<file path="src/rtl/riscv_wb_q.sv">
// riscv_wb_q - RISC-V writeback queue.
//
// Holds up to DEPTH in-flight MEM results (ALU pass-through and loads) in
// program order, pairs in-order data-bus responses with outstanding loads,
// extracts and extends load data for XLEN 32/64, and retires at most one
// register-file write per cycle in program order. An empty queue lets an
// entry that is already complete flow straight through to the write port.
//
// Ports:
//   clk, rstn        clock, asynchronous active-low reset
//   mem_wb_valid     MEM offers an entry; accepted when mem_wb_rdy is high
//   mem_wb_rdy       queue has room (registered count < DEPTH)
//   mem_wb_funct     load function (0 = ALU result, 1..7 = LB..LD)
//   mem_wb_data      ALU result or load byte address
//   mem_wb_rsd       destination register
//   data_bif_rdata   load response data, XLEN-aligned
//   data_bif_rvalid  one response per pulse, in issue order
//   wb_rf_data       register-file write data
//   wb_rf_rsd        register-file write register
//   wb_rf_write      one-cycle write strobe
//   wb_pend          occupied entries
//   wb_err           one-cycle error pulse (stray response or illegal load)
module riscv_wb_q #(
    parameter int unsigned XLEN    = 32,
    parameter int unsigned DEPTH   = 4,
    parameter int unsigned FUNCT_W = 3
) (
    input  logic                       clk,
    input  logic                       rstn,
    input  logic                       mem_wb_valid,
    output logic                       mem_wb_rdy,
    input  logic [FUNCT_W-1:0]         mem_wb_funct,
    input  logic [XLEN-1:0]            mem_wb_data,
    input  logic [4:0]                 mem_wb_rsd,
    input  logic [XLEN-1:0]            data_bif_rdata,
    input  logic                       data_bif_rvalid,
    output logic [XLEN-1:0]            wb_rf_data,
    output logic [4:0]                 wb_rf_rsd,
    output logic                       wb_rf_write,
    output logic [$clog2(DEPTH+1)-1:0] wb_pend,
    output logic                       wb_err
);

    localparam int unsigned PW = $clog2(DEPTH);
    localparam int unsigned CW = $clog2(DEPTH + 1);
    localparam int unsigned BW = $clog2(XLEN / 8);

    localparam logic [FUNCT_W-1:0] F_NOP = FUNCT_W'(0);
    localparam logic [FUNCT_W-1:0] F_LB  = FUNCT_W'(1);
    localparam logic [FUNCT_W-1:0] F_LH  = FUNCT_W'(2);
    localparam logic [FUNCT_W-1:0] F_LW  = FUNCT_W'(3);
    localparam logic [FUNCT_W-1:0] F_LBU = FUNCT_W'(4);
    localparam logic [FUNCT_W-1:0] F_LHU = FUNCT_W'(5);
    localparam logic [FUNCT_W-1:0] F_LWU = FUNCT_W'(6);
    localparam logic [FUNCT_W-1:0] F_LD  = FUNCT_W'(7);

    // Queue storage
    logic [FUNCT_W-1:0] q_funct [DEPTH];
    logic [XLEN-1:0]    q_data  [DEPTH];
    logic [4:0]         q_rsd   [DEPTH];
    logic [XLEN-1:0]    q_rdata [DEPTH];
    logic [DEPTH-1:0]   q_done;
    logic [PW-1:0]      rd_ptr;
    logic [PW-1:0]      wr_ptr;
    logic [CW-1:0]      count;

    // Control
    logic          match_found;
    logic [PW-1:0] match_idx;
    logic [PW-1:0] scan_idx;
    logic          in_nop;
    logic          accept;
    logic          flow;
    logic          push;
    logic          head_done;
    logic          head_direct;
    logic          pop;
    logic          resp_to_q;
    logic          resp_to_new;
    logic          resp_to_flow;
    logic          resp_drop;

    // Retire selection
    logic               ret_valid;
    logic [FUNCT_W-1:0] ret_funct;
    logic [XLEN-1:0]    ret_addr;
    logic [XLEN-1:0]    ret_rdata;
    logic [4:0]         ret_rsd;
    logic [XLEN-1:0]    ret_val;
    logic               ret_err;

    // Widened to 64 bits so one body covers both XLEN values; the result is
    // truncated back to XLEN. For XLEN=32, LWU/LD fall back to LW and flag.
    function automatic logic [XLEN:0] extract(
        input logic [FUNCT_W-1:0] funct,
        input logic [XLEN-1:0]    addr,
        input logic [XLEN-1:0]    rdata
    );
        logic [XLEN-1:0] sh;
        logic [63:0]     sh64;
        logic [63:0]     res;
        logic            illegal;
        sh      = rdata >> {addr[BW-1:0], 3'b000};
        sh64    = 64'(sh);
        illegal = 1'b0;
        case (funct)
            F_LB:  res = {{56{sh64[7]}},  sh64[7:0]};
            F_LH:  res = {{48{sh64[15]}}, sh64[15:0]};
            F_LW:  res = {{32{sh64[31]}}, sh64[31:0]};
            F_LBU: res = {56'd0, sh64[7:0]};
            F_LHU: res = {48'd0, sh64[15:0]};
            F_LWU: begin
                if (XLEN == 32) begin
                    res     = {{32{sh64[31]}}, sh64[31:0]};
                    illegal = 1'b1;
                end else begin
                    res = {32'd0, sh64[31:0]};
                end
            end
            F_LD: begin
                if (XLEN == 32) begin
                    res     = {{32{sh64[31]}}, sh64[31:0]};
                    illegal = 1'b1;
                end else begin
                    res = sh64;
                end
            end
            default: res = 64'(addr);
        endcase
        return {illegal, res[XLEN-1:0]};
    endfunction

    assign mem_wb_rdy = (count < CW'(DEPTH));
    assign wb_pend    = count;

    // Oldest occupied entry still waiting for its response
    always_comb begin
        match_found = 1'b0;
        match_idx   = rd_ptr;
        scan_idx    = rd_ptr;
        for (int unsigned i = 0; i < DEPTH; i++) begin
            scan_idx = rd_ptr + PW'(i);
            if (!match_found && (CW'(i) < count) && !q_done[scan_idx] &&
                (q_funct[scan_idx] != F_NOP)) begin
                match_found = 1'b1;
                match_idx   = scan_idx;
            end
        end
    end

    always_comb begin
        in_nop      = (mem_wb_funct == F_NOP);
        accept      = mem_wb_valid && mem_wb_rdy;
        flow        = accept && (count == '0) && (in_nop || data_bif_rvalid);
        push        = accept && !flow;
        head_done   = (count != '0) && q_done[rd_ptr];
        // The scan starts at the head, so an undone head is always the target
        head_direct = (count != '0) && !q_done[rd_ptr] && data_bif_rvalid &&
                      match_found && (match_idx == rd_ptr);
        pop         = head_done || head_direct;

        resp_to_q    = data_bif_rvalid && match_found;
        resp_to_new  = data_bif_rvalid && !match_found && push && !in_nop;
        resp_to_flow = data_bif_rvalid && flow && !in_nop;
        resp_drop    = data_bif_rvalid && !resp_to_q && !resp_to_new && !resp_to_flow;
    end

    always_comb begin
        ret_valid = pop || flow;
        ret_funct = mem_wb_funct;
        ret_addr  = mem_wb_data;
        ret_rdata = data_bif_rdata;
        ret_rsd   = mem_wb_rsd;
        if (pop) begin
            ret_funct = q_funct[rd_ptr];
            ret_addr  = q_data[rd_ptr];
            ret_rsd   = q_rsd[rd_ptr];
            ret_rdata = head_done ? q_rdata[rd_ptr] : data_bif_rdata;
        end
        {ret_err, ret_val} = extract(ret_funct, ret_addr, ret_rdata);
    end

    always_ff @(posedge clk or negedge rstn) begin
        if (!rstn) begin
            for (int unsigned i = 0; i < DEPTH; i++) begin
                q_funct[i] <= '0;
                q_data[i]  <= '0;
                q_rsd[i]   <= '0;
                q_rdata[i] <= '0;
            end
            q_done      <= '0;
            rd_ptr      <= '0;
            wr_ptr      <= '0;
            count       <= '0;
            wb_rf_data  <= '0;
            wb_rf_rsd   <= '0;
            wb_rf_write <= 1'b0;
            wb_err      <= 1'b0;
        end else begin
            if (push) begin
                q_funct[wr_ptr] <= mem_wb_funct;
                q_data[wr_ptr]  <= mem_wb_data;
                q_rsd[wr_ptr]   <= mem_wb_rsd;
                q_rdata[wr_ptr] <= resp_to_new ? data_bif_rdata : '0;
                q_done[wr_ptr]  <= in_nop || resp_to_new;
                wr_ptr          <= wr_ptr + PW'(1);
            end
            if (resp_to_q) begin
                q_rdata[match_idx] <= data_bif_rdata;
                q_done[match_idx]  <= 1'b1;
            end
            // Placed after the response write so a direct retire leaves the slot clean
            if (pop) begin
                q_done[rd_ptr] <= 1'b0;
                rd_ptr         <= rd_ptr + PW'(1);
            end
            count <= count + CW'(push) - CW'(pop);

            wb_rf_write <= ret_valid && (ret_rsd != 5'd0);
            wb_rf_data  <= (ret_valid && (ret_rsd != 5'd0)) ? ret_val : '0;
            wb_rf_rsd   <= ret_valid ? ret_rsd : 5'd0;
            wb_err      <= resp_drop || (ret_valid && ret_err);
        end
    end

endmodule

</file>
<file path="config.mk">
export PLATFORM = asap7
export DESIGN_NAME = riscv_wb_q
export DESIGN_NICKNAME = d
export VERILOG_FILES = /design/src/rtl/riscv_wb_q.sv
export SDC_FILE = /design/constraint.sdc
export NUM_CORES = 1
export LEC_CHECK = 0
export BUFFER_PORTS_ARGS = -buffer_cell BUFx4_ASAP7_75t_R
export CAP_MARGIN = 20
export CORE_UTILIZATION = 50
export CORNER = WC
export CTS_CLUSTER_SIZE = 28
export DETAILED_ROUTE_END_ITERATION = 6
export PLACE_DENSITY = 0.73
export SYNTH_ARGS = -nofsm -noshare
export SYNTH_HDL_FRONTEND = slang
export SYNTH_SLANG_ARGS = --single-unit
</file>
<file path="constraint.sdc">
# times in ps, capacitances in fF
create_clock -name clk -period 1500 [get_ports clk]
set_input_delay 75 -clock clk [delete_from_list [all_inputs] [get_ports clk]]
set_output_delay 75 -clock clk [all_outputs]
set_load 1 [all_outputs]
</file>
# --- Word-level counts from Yosys, hierarchy flattened ---
# Cells that the tools add are included.
op_classes:
  n_addsub: 6
  n_lt_le_gt_ge: 22
  eq_ne: 8
  shifts: 1
  n_mux: 71
  bitwise_logic: 9
  n_reduce_logical: 64
ops:
  columns: ["op", "n"]
  rows:
  - ["$bwmux W128", 3]
  - ["$mux W32", 11]
  - ["$mux W128", 2]
  - ["$pmux W32 S5", 1]
  - ["$bmux W32 S2", 2]
  - ["$demux W32 S2", 2]
  - ["$logic_and A1 B1 Y1", 36]
  - ["$shr A32 B5 Y32", 1]
  - ["$mux W3", 10]
  - ["$mux W5", 5]
  - ["$bmux W3 S2", 4]
  - ["$bwmux W20", 1]
  - ["$ge A3 B3 Y1 const B", 6]
  - ["$lt A2 B3 Y1 const B", 6]
  - ["$not A2 Y3", 6]
  - ["$reduce_bool A3 Y1", 5]
  - ["$logic_not A1 Y1", 13]
  - ["$bwmux W12", 1]
  - ["$eq A3 B3 Y1 const B", 4]
  - ["$mux W1", 12]
  - ["$mux W4", 3]
  - ["$bmux W5 S2", 1]
  - ["$demux W5 S2", 1]
  - ["$bmux W1 S2", 4]
  - ["24 further kinds", 41]
word_totals:
  regBits: 338

# --- Logic depth before layout (Yosys ltp) ---
# Gate-level depths: netlist (run 1).
depth:
  ltp_word: 33
  ltp_mapped: 13
  mapped_depth_nobuf: 9

# --- Worst setup path after synthesis (run 1) ---
# Ideal clock, no wire load.
synth_timing:
  kind: "register -> register"
  from: "register rd_ptr[0]"
  to: "register wb_rf_data[26]"
  setup_time_ps: 34.0
  arrival_ps: 664.9
  slack_ps: 801.1
  path_stages_with_launch: 13
  period_less_slack_ps: 698.9
  cell_sequence: "DFFASRHQNx1 -> BUFx6f -> NAND2x2 -> OA211x2 -> OR4x1 -> OA211x2 -> OR4x1 -> OA221x2 -> AOI211x1 -> OA211x2 -> BUFx3 -> BUFx6f -> AO21x2"
synth_via:
  elab_chain_len: 30
synth_rtl:
  columns: ["item", "line", "source"]
  rows:
  - ["start: declaration", "63", "logic [PW-1:0] rd_ptr;"]
  - ["start signal: assignment", "215", "rd_ptr <= rd_ptr + PW'(1);"]
  - ["branches (longest 29 deep; another with $not A2 Y3)", null, null]
  - ["$mux W32 (*)", "220", "wb_rf_data <= (ret_valid && (ret_rsd != 5'd0)) ? ret_val : '0;"]
  - ["end signal: assignment", "220", null]
  - ["end: declaration", "37", "output logic [XLEN-1:0] wb_rf_data,"]
# Mark *: on every way between the ends. The select of a mux whose other input is x is not followed.
# A chain may end at the register's enable or synchronous reset.

# --- Worst setup path after layout (run 1) ---
layout_timing:
  from: "register rd_ptr[0]"
  to: "register wb_rf_data[7]"
# The elaborated chain is that of the path after synthesis.

==> results of run 1 <==
-- critical path: stages (launching register included) --
cell and delay [ps]:
DFFASRHQNx1 113, BUFx3 132, NAND2x2 29, OA211x2 70, OR4x1 83, OAI21x1 55
AND2x2 136, AO21x2 86, NOR3x1 31, BUFx2 84, OA211x2 89, OA21x2 38
-- state kept, by name, summed over array words and instances (netlist names) --
signal / count
q_data: 128
q_rdata: 128
wb_rf_data: 32
q_rsd: 20
q_funct: 12
wb_rf_rsd: 5
q_done: 4
wb_pend: 3
rd_ptr: 2
wr_ptr: 2
wb_err: 1
wb_rf_write: 1
-- worst min path at each step --
stage | endpoint | slack (ps) | cells past startpoint
2_1_floorplan | q_data[0] | 47 | 0
3_3_place_gp | wb_rf_rsd[2] | 83 | 1
3_5_place_dp | wb_rf_rsd[2] | 84 | 1
4_1_cts | q_rdata[110] | 13 | 3
5_1_grt | wb_rf_rsd[1] | 9 | 3
6_report | wb_rf_rsd[1] | 4 | 3
-- layout by cell type, fill, tap and decap left out, types with 2 or more instances in the layout --
| cell type | count |
|---|---|
| AOI211x1 | 5 |
| AND3x1 | 20 |
| NAND3x1 | 9 |
| AO22x1 | 2 |
| OA211x2 | 163 |
| NOR2x1 | 100 |
| AOI22x1 | 4 |
| BUFx10 | 3 |
| OAI21x1 | 34 |
| AND4x1 | 2 |
| DFFASRHQNx1 | 338 |
| BUFx8 | 6 |
| OA33x2 | 2 |
| OA21x2 | 50 |
| BUFx2 | 92 |
| OR2x2 | 9 |
| BUFx6f | 2 |
| BUFx5 | 9 |
| AO211x2 | 5 |
| BUFx3 | 3 |
| BUFx16f | 18 |
| OR3x1 | 87 |
| AO221x1 | 4 |
| INVx3 | 5 |
| AO21x2 | 12 |
| NAND2x1 | 151 |
| NOR3x1 | 4 |
| OA222x2 | 3 |
| TIEHIx1 | 338 |
| AO21x1 | 209 |
| OR4x1 | 7 |
| AOI21x1 | 14 |
| BUFx4 | 117 |
| OR4x2 | 2 |
| OA22x2 | 2 |
| INVx1 | 268 |
| AND2x2 | 99 |
| AO32x1 | 156 |
| XNOR2x2 | 9 |
-- cell type report --
type	instances	area [sq um]
clock inverter	6	0.729
clock buffer	29	7.48
timing repair buffer	222	20.5
fill	2782	248
multi-input combinational	1175	119
inverter	270	11.9
tap	174	5.07
sequential	338	128
tie	338	14.8
-- synth_stat cells (2+ instances only) --
cell type      n
OA222x2        3
OR4x1          7
NAND3x1        9
NAND2x1      151
AND3x1        20
OR3x1         87
AOI21x1       14
NOR3x1         4
AO21x2        12
AOI22x1        4
AO32x1       156
OA211x2      163
OR4x2          2
AO211x2        5
OR2x2          9
OA33x2         2
NOR2x1       100
AND2x2        99
AOI211x1       5
OA21x2        50
BUFx3         22
XNOR2x2        9
BUFx2        267
AO22x1         2
INVx1        269
AO21x1       209
AND4x1         2
DFFASRHQNx1  338
OA22x2         2
OAI21x1       34
AO221x1        4
BUFx6f         3
-- metrics by stage --
step | setup slack, ps | area [sq um] | util (%)
5_1_grt | 502 | 308 | 55.4
6_report | 524 | 308 | 55.4
3_3_place_gp | 556 | 294 | 52.9
3_5_place_dp | 544 | 294 | 52.9
4_1_cts | 537 | 308 | 55.4
2_1_floorplan | 801 | 296 | -
-- cells by family (layout without fill, tap and decap cells) --
| group | count (synthesis) | count (layout) | synth area share, % |
|---|---|---|---|
| XOR/XNOR | 10 | 10 | 0.570 |
| buffers and inverters | 563 | 527 | 12.0 |
| AO/OA/AOI/OAI | 668 | 668 | 25.8 |
| adder cells (fa/ha/maj) | 2 | 2 | 0.119 |
| other | 1 | 338 | 0.0156 |
| AND/OR/NAND/NOR | 495 | 495 | 15.9 |
| flip-flops | 338 | 338 | 45.6 |
-- per-layer routing --
| layer | GRT usage, % | up-vias |
|---|---|---|
| M1 | - | 7254 |
| M2 | 29.4 | 11651 |
| M3 | 24.9 | 1828 |
| M4 | 1.99 | 146 |
| M5 | 2.07 | 6 |
| M6 | 0 | 2 |
| M7 | 0 | - |
==> flow_metrics.env, run 1 <==
export IMPL_max_clk_rate_mhz=1020
export IMPL_synth_top_cells_by_area="DFFASRHQNx1 46%, BUFx2 6.9%, OA211x2 6.8%"
export IMPL_grt_pass1_wl_um=10300
export IMPL_final_net_count=2443
export IMPL_yosysUniqueCellTypes=46
export IMPL_critical_path_arrival_ps=1096
export IMPL_synth_largest_type_area_fraction_pct=45.6
export IMPL_wl_m3_um=3360
export IMPL_report_final_slew_viol_count=0
export IMPL_drc=0
export IMPL_cp_max_fo=55
export IMPL_synth_cells=2077
export IMPL_post_synth_top_area_cell="DFFASRHQNx1"
export IMPL_area_growth_pct=9.45
export IMPL_timing_hold_worst_class="primary input to asynchronous set/reset pin"
export IMPL_placement_rows=87
export IMPL_max_slew_worst_pin_slew_ps=288
export IMPL_post_synthesis_register_bit_count=338
export IMPL_ys_async_sr_fraction_pct=100
export IMPL_critical_path_class="register to register"
export IMPL_detailedPlacementHpwl_um=4430
export IMPL_cts_inserted_buffers=21
export IMPL_wire_length_reported_by_the_detailed_router_um=6710
export IMPL_antennaDiodeCount=0
export IMPL_reg2reg_slack_ps=524
export IMPL_count_of_vias_placed_by_the_detailed_router=20887
export IMPL_synth_seq_area_share_pct=45.6
export IMPL_dpl_cell_count=2443
export IMPL_cts_tree="built"
export IMPL_globalplace_congestion=0.582
export IMPL_synthesis_area_sq_um=281
export IMPL_rr_startpoint="rd_ptr[0]"
export IMPL_synth_warning_count=1
export IMPL_routed_wire_length_on_m4_um=888
export IMPL_worstReg2RegEnd="wb_rf_data[7]"
export IMPL_grt_use_total_pct=12.0
export IMPL_final_cell_count_no_fill=2552
export IMPL_drt_first_pass_iters=4
export IMPL_top_signal_layer_used="M7"
export IMPL_drt_initial_drc_count=653
export IMPL_h_tree_depth=1
export IMPL_vias_per_cell=8.18
export IMPL_start_kind="register"
export IMPL_numPortBuffers=118
export IMPL_setup_repair_after_global_routing_missed_its_margin="false"
export IMPL_grt_overflow=0
export IMPL_fin_hold_ws_ps=3.99
export IMPL_fin_crit_sh_pct=65.1
export IMPL_path_clk_slew_ps=23
export IMPL_post_drt_wl_per_cell_um=2.63
export IMPL_grt_pass1_vias=18365
export IMPL_crit_required_ps=1619
export IMPL_max_slew_margin_pct=10.0
export IMPL_drtAntennaViolNets=0
export IMPL_finalWorstPathRequiredPeriod_ps=976
export IMPL_timing_hold_violations_final=0
export IMPL_yosys_most_used_dff="DFFASRHQNx1"
export IMPL_fin_worst_skew_ps=13.6
export IMPL_dieArea_sq_um=661
export IMPL_die_width_um=25.7
export IMPL_cp_startpoint="rd_ptr[0]"
export IMPL_ctsHoldBuffers=74
export IMPL_max_cap_violations=0
export IMPL_clk_latency_ps=132
export IMPL_wl_m2_um=2270
export IMPL_clock_sinks=338
export IMPL_rr_worst_depth=11
export IMPL_setup_violations_final=0
export IMPL_outcome="finished clean"
export IMPL_worst_setup_path_endpoint="wb_rf_data[7]"
export IMPL_post_synth_cell_area_avg_sq_um=0.135
export IMPL_design_portCount=119
export IMPL_die_height_um=25.7
export IMPL_final_sum_of_negative_setup_slack_ps=0
export IMPL_cts_buffer_depth=3
export IMPL_cts_post_setup_buffers_inserted=0
export IMPL_endpoint_kind="register"
export IMPL_initial_core_util_pct=50.6
export IMPL_clock_root_buffer="BUFx8"
export IMPL_design_core_area_sq_um=556
export IMPL_largest_net_degree_at_the_start_of_global_routing=100
export IMPL_drive_gt1_share_pct=26.1
Power of run 1 is left out: the tool's default activity adds up to more than one toggle a clock period on the data nets, which glitch-free logic cannot reach.
==> inputs of run 2 (changes only) <==
Settings changed: PLACE_DENSITY 0.73 to 0.76.
Clock period 1500 ps to 860 ps, I/O delays scaled along.
==> flow_metrics.env, run 2 (synthesis results as in run 1) <==
export IMPL_fin_crit_sh_pct=97.6
export IMPL_power_switching_uw=1110
export IMPL_endpoint_kind="register"
export IMPL_pwr_share_seq_pct=25.8
export IMPL_grt_use_total_pct=12.2
export IMPL_max_clk_rate_mhz=1190
export IMPL_fin_worst_skew_ps=11.4
export IMPL_antennaDiodeCount=0
export IMPL_die_width_um=25.7
export IMPL_drt_initial_drc_count=788
export IMPL_cts_inserted_buffers=20
export IMPL_outcome="finished clean"
export IMPL_detailedPlacementHpwl_um=4370
export IMPL_clock_root_buffer="BUFx8"
export IMPL_max_slew_margin_pct=13.0
export IMPL_final_sum_of_negative_setup_slack_ps=0
export IMPL_max_slew_worst_pin_slew_ps=278
export IMPL_path_clk_slew_ps=23
export IMPL_drtAntennaViolNets=0
export IMPL_clk_latency_ps=132
export IMPL_irDropWorstVdd_mv=4.77
export IMPL_critPathBufInv=3
export IMPL_grt_pass1_wl_um=10500
export IMPL_power_total_uw=2680
export IMPL_cp_cell_sequence="BUFx6f > BUFx5 > BUFx5 > NAND2x1 > OA211x2 > OA21x2 > AO21x1 > AND2x2 > AO221x1 > OA211x2 > OA21x2"
export IMPL_count_of_vias_placed_by_the_detailed_router=21180
export IMPL_comb_power_share_pct=64.2
export IMPL_timing_critical_path_slowest_cell_delay_ps=151
export IMPL_dieArea_sq_um=661
export IMPL_register_area_sq_um=128
export IMPL_drt_first_pass_iters=5
export IMPL_routed_wire_length_on_m4_um=1080
export IMPL_p_per_area_mw_per_mm2=8540
export IMPL_numPortBuffers=118
export IMPL_placement_rows=87
export IMPL_clock_power_share_pct=10.0
export IMPL_p_int_uw=1570
export IMPL_wl_m2_um=2160
export IMPL_timing_hold_worst_class="primary input to asynchronous set/reset pin"
export IMPL_die_height_um=25.7
export IMPL_critical_path_class="register to register"
export IMPL_final_net_count=2535
export IMPL_setup_violations_final=0
export IMPL_setup_repair_after_global_routing_missed_its_margin="false"
export IMPL_cts_post_setup_buffers_inserted=0
export IMPL_cp_max_fo=74
export IMPL_mostFrequentLayoutCells="338 x DFFASRHQNx1, 338 x TIEHIx1, 268 x INVx1"
export IMPL_design_core_area_sq_um=556
export IMPL_p_leak_uw=2.81
export IMPL_wl_m3_um=3470
export IMPL_max_cap_violations=0
export IMPL_worst_path_dominant_cell_family="buffers and inverters"
export IMPL_fillerInstances=2746
export IMPL_globalplace_congestion=0.597
export IMPL_report_final_slew_viol_count=0
export IMPL_start_kind="register"
export IMPL_netSwitchingFraction_pct=41.4
export IMPL_crit_required_ps=982
export IMPL_wire_length_reported_by_the_detailed_router_um=6870
export IMPL_largest_net_degree_at_the_start_of_global_routing=85
export IMPL_design_portCount=119
export IMPL_timing_hold_violations_final=0
export IMPL_grt_pass1_vias=18650
export IMPL_vias_per_cell=8.01
export IMPL_cts_buffer_depth=3
export IMPL_area_growth_pct=11.8
export IMPL_initial_core_util_pct=50.6
export IMPL_grt_overflow=0
export IMPL_drc=0
export IMPL_h_tree_depth=1
export IMPL_clock_sinks=338
export IMPL_critical_path_slowest_cell="BUFx5"
export IMPL_multi_input_area_sq_um=119
export IMPL_post_drt_wl_per_cell_um=2.60
export IMPL_cts_tree="built"
export IMPL_biggestRegsByFlops="q_data (128), q_rdata (128), wb_rf_data (32)"
export IMPL_critical_path_arrival_ps=961
export IMPL_drive_gt1_share_pct=28.8
export IMPL_finalWorstPathRequiredPeriod_ps=839
run 2: changes by cell type in the layout (fill, tap and decap cells not counted):
cell	before	now
CKINVDCx10	1	0
BUFx5	9	7
BUFx2	92	170
INVx4	1	2
BUFx10	3	1
INVx3	5	2
BUFx8	6	8
BUFx6f	2	3
BUFx3	3	20
run 2: stage by stage:
step                setup slack [ps]  area (sq um)  cells  hold slack (ps)  utilization, %
floorplan                        161           296   2414             14.8               -
global placement                81.2           296   2463             53.9            53.2
detailed placement              77.2           296   2463             53.1            53.2
CTS                             71.0           314   2643             6.37            56.6
global route                    16.7           314   2643             4.47            56.6
finish                          20.9           314   2643             6.17            56.6
run 2: per-layer routing:
metal  up-vias  global-route usage, %  part of all wire (%)
M4         175                   2.71                    16
M1        7437                      -                     -
M6           2                      0                     0
M5           6                   1.95                   2.3
M7           -                      0                 0.058
M2       11595                   29.4                    31
M3        1965                   25.6                    50
run 2: worst paths after layout:
check,startpoint,end,slack (ps),cells past startpoint
min in group clk,mem_wb_valid,wb_err,8,4
worst max register to register,rd_ptr[0],wb_rf_data[9],21,11
worst min-delay path,rstn,q_rdata[15],6,4
max in group asynchronous,rstn,q_rdata[20],739,4
worst max-delay path,rd_ptr[0],wb_rf_data[9],21,11
worst min register to register,q_rdata[14],q_rdata[14],105,2
run 2: final cells by class:
cell class              count  share of cell area [%]
flip-flops and latches    338                    40.8
multi-input cells        1175                    37.9
repair buffers            315                    8.74
tie cells                 338                    4.70
inverters                 270                    3.77
clock buffers              30                    2.38
well taps                 174                    1.61
clock inverters             3                  0.0788
run 2: timing repair:
action	CTS	global route
endpoints found under the setup margin	0	0
hold endpoints to repair	351	0
hold buffers	147	0
run 2: power by group through the flow:
stage | clock network [uW] | registers, uW | logic (uW)
after floorplan | 0 | 683 | 1610
after global placement | 0 | 696 | 1660
after detailed placement | 0 | 699 | 1690
after CTS | 268 | 692 | 1700
after global routing | 279 | 701 | 1790
final | 269 | 693 | 1720
run 2: tightest hold or removal path, stage by stage:
cell and delay (ps):
BUFx2 19, BUFx2 27, BUFx12f 26, BUFx8 63
Note: power is estimated with default switching activity, not from simulation.
==> inputs of run 3 (changes only) <==
Settings changed: BUFFER_PORTS_ARGS -buffer_cell BUFx4_ASAP7_75t_R to not set, DONT_BUFFER_PORTS set to 1, PLACE_DENSITY 0.76 to 0.74.
==> flow_metrics.env, run 3 (synthesis results as in run 1) <==
export IMPL_finalWorstPathRequiredPeriod_ps=826
export IMPL_count_of_vias_placed_by_the_detailed_router=21860
export IMPL_dieArea_sq_um=661
export IMPL_die_height_um=25.7
export IMPL_drt_first_pass_iters=5
export IMPL_holdPathStages=4
export IMPL_start_kind="register"
export IMPL_setup_repair_after_global_routing_missed_its_margin="false"
export IMPL_mostFrequentLayoutCells="413 x BUFx2, 338 x DFFASRHQNx1, 338 x TIEHIx1"
export IMPL_design_portCount=119
export IMPL_reg2reg_slack_ps=34
export IMPL_fin_crit_sh_pct=96.0
export IMPL_critical_path_slowest_cell="BUFx5"
export IMPL_design_core_area_sq_um=556
export IMPL_drt_initial_drc_count=752
export IMPL_h_tree_depth=1
export IMPL_largest_net_degree_at_the_start_of_global_routing=193
export IMPL_cp_max_fo=81
export IMPL_hold_start="mem_wb_data[6]"
export IMPL_drc=0
export IMPL_drive_gt1_share_pct=32.3
export IMPL_drtAntennaViolNets=0
export IMPL_biggestRegsByFlops="q_data (128), q_rdata (128), wb_rf_data (32)"
export IMPL_placement_rows=87
export IMPL_failed_checks="slew limit"
export IMPL_timing_hold_violations_final=0
export IMPL_max_clk_rate_mhz=1210
export IMPL_crit_required_ps=976
export IMPL_clk_latency_ps=134
export IMPL_globalplace_congestion=0.582
export IMPL_max_slew_worst_pin_slew_ps=342
export IMPL_endpoint_kind="register"
export IMPL_grt_pass1_wl_um=10800
export IMPL_mostFrequentLayoutCell="BUFx2"
export IMPL_holdPathEnd="q_data[102]"
export IMPL_max_slew_margin_pct=-6.93
export IMPL_cts_buffer_depth=3
export IMPL_area_growth_pct=14.2
export IMPL_cp_cell_sequence="BUFx5 > BUFx5 > BUFx5 > NAND2x1 > OA211x2 > OA21x2 > AO21x1 > AND2x2 > AO21x1 > AO32x1 > AO21x1"
export IMPL_fin_worst_skew_ps=15.1
export IMPL_critical_path_class="register to register"
export IMPL_antennaDiodeCount=0
export IMPL_report_final_slew_viol_count=41
export IMPL_max_cap_violations=0
export IMPL_rr_startpoint="rd_ptr[0]"
export IMPL_numPortBuffers=0
export IMPL_grt_overflow=0
export IMPL_wire_length_reported_by_the_detailed_router_um=7150
export IMPL_worstReg2RegEnd="wb_rf_data[17]"
export IMPL_final_net_count=2658
export IMPL_outcome="finished with violations"
export IMPL_die_width_um=25.7
export IMPL_initial_core_util_pct=50.6
export IMPL_critical_path_arrival_ps=941
export IMPL_rr_worst_depth=11
export IMPL_cts_tree="built"
export IMPL_final_sum_of_negative_setup_slack_ps=0
export IMPL_timing_hold_worst_class="primary input to register"
export IMPL_clock_sinks=338
export IMPL_vias_per_cell=7.89
export IMPL_detailedPlacementHpwl_um=4270
export IMPL_post_drt_wl_per_cell_um=2.58
export IMPL_grt_use_total_pct=12.6
export IMPL_path_clk_slew_ps=22
export IMPL_grt_pass1_vias=19568
export IMPL_cts_post_setup_buffers_inserted=0
export IMPL_setup_violations_final=0
export IMPL_clock_root_buffer="BUFx8"
export IMPL_cts_inserted_buffers=21
export IMPL_timing_critical_path_slowest_cell_delay_ps=133
-- run 3: worst max-delay path by stage --
stage                    from             end  slack, ps  cells after the start
floorplan           rd_ptr[0]  wb_rf_data[26]        161                     12
global placement    rd_ptr[0]   wb_rf_data[9]         73                     11
detailed placement  rd_ptr[0]   wb_rf_data[9]         62                     11
CTS                 rd_ptr[0]    q_rdata[125]         37                     11
global route        rd_ptr[0]   wb_rf_data[9]         20                     11
finish              rd_ptr[0]  wb_rf_data[17]         34                     11
-- run 3: what timing repair did --
item	CTS	global route
setup endpoints to repair	0	4
gates resized for setup	0	1
hold buffers	377	11
hold endpoints to repair	518	14
-- run 3: layout make-up --
class                   instances  area [sq um]
clock buffers                  31          7.73
clock inverters                 6         0.554
fillers                      2847           234
inverters                     270          11.9
multi-input cells            1175           119
flip-flops and latches        338           128
well taps                     174          5.07
tie cells                     338          14.8
repair buffers                437          33.8
-- run 3: metal layers --
metal  global-route usage, %  wire length [um]  vias to the layer above
M1                         -                 -                     7686
M2                      30.0              2260                    11871
M3                      26.3              3550                     2108
M4                      3.12              1140                      177
M5                      2.24               188                        9
M6                         0                 2                        9
M7                         0                 8                        -
-- run 3: critical path, delay by kind of cell (launching register included) --
family	cells	cell delay, ps
AND/OR/NAND/NOR	2	63
AO/OA/AOI/OAI	6	258
buffers and inverters	3	322
flip-flops	1	90
-- run 3: stage by stage --
stage	hold WS (ps)	cells	instance area, sq um	utilization (%)	worst slack [ps]
CTS	0.00747	2757	320	57.6	37.1
detailed placement	15.2	2343	284	51.2	61.9
global route	0.0831	2769	321	57.8	20.4
global placement	15.1	2343	284	51.2	73.3
finish	3.04	2769	321	57.8	34.5
floorplan	14.8	2414	296	-	161
Power of run 3 is left out for the same reason.
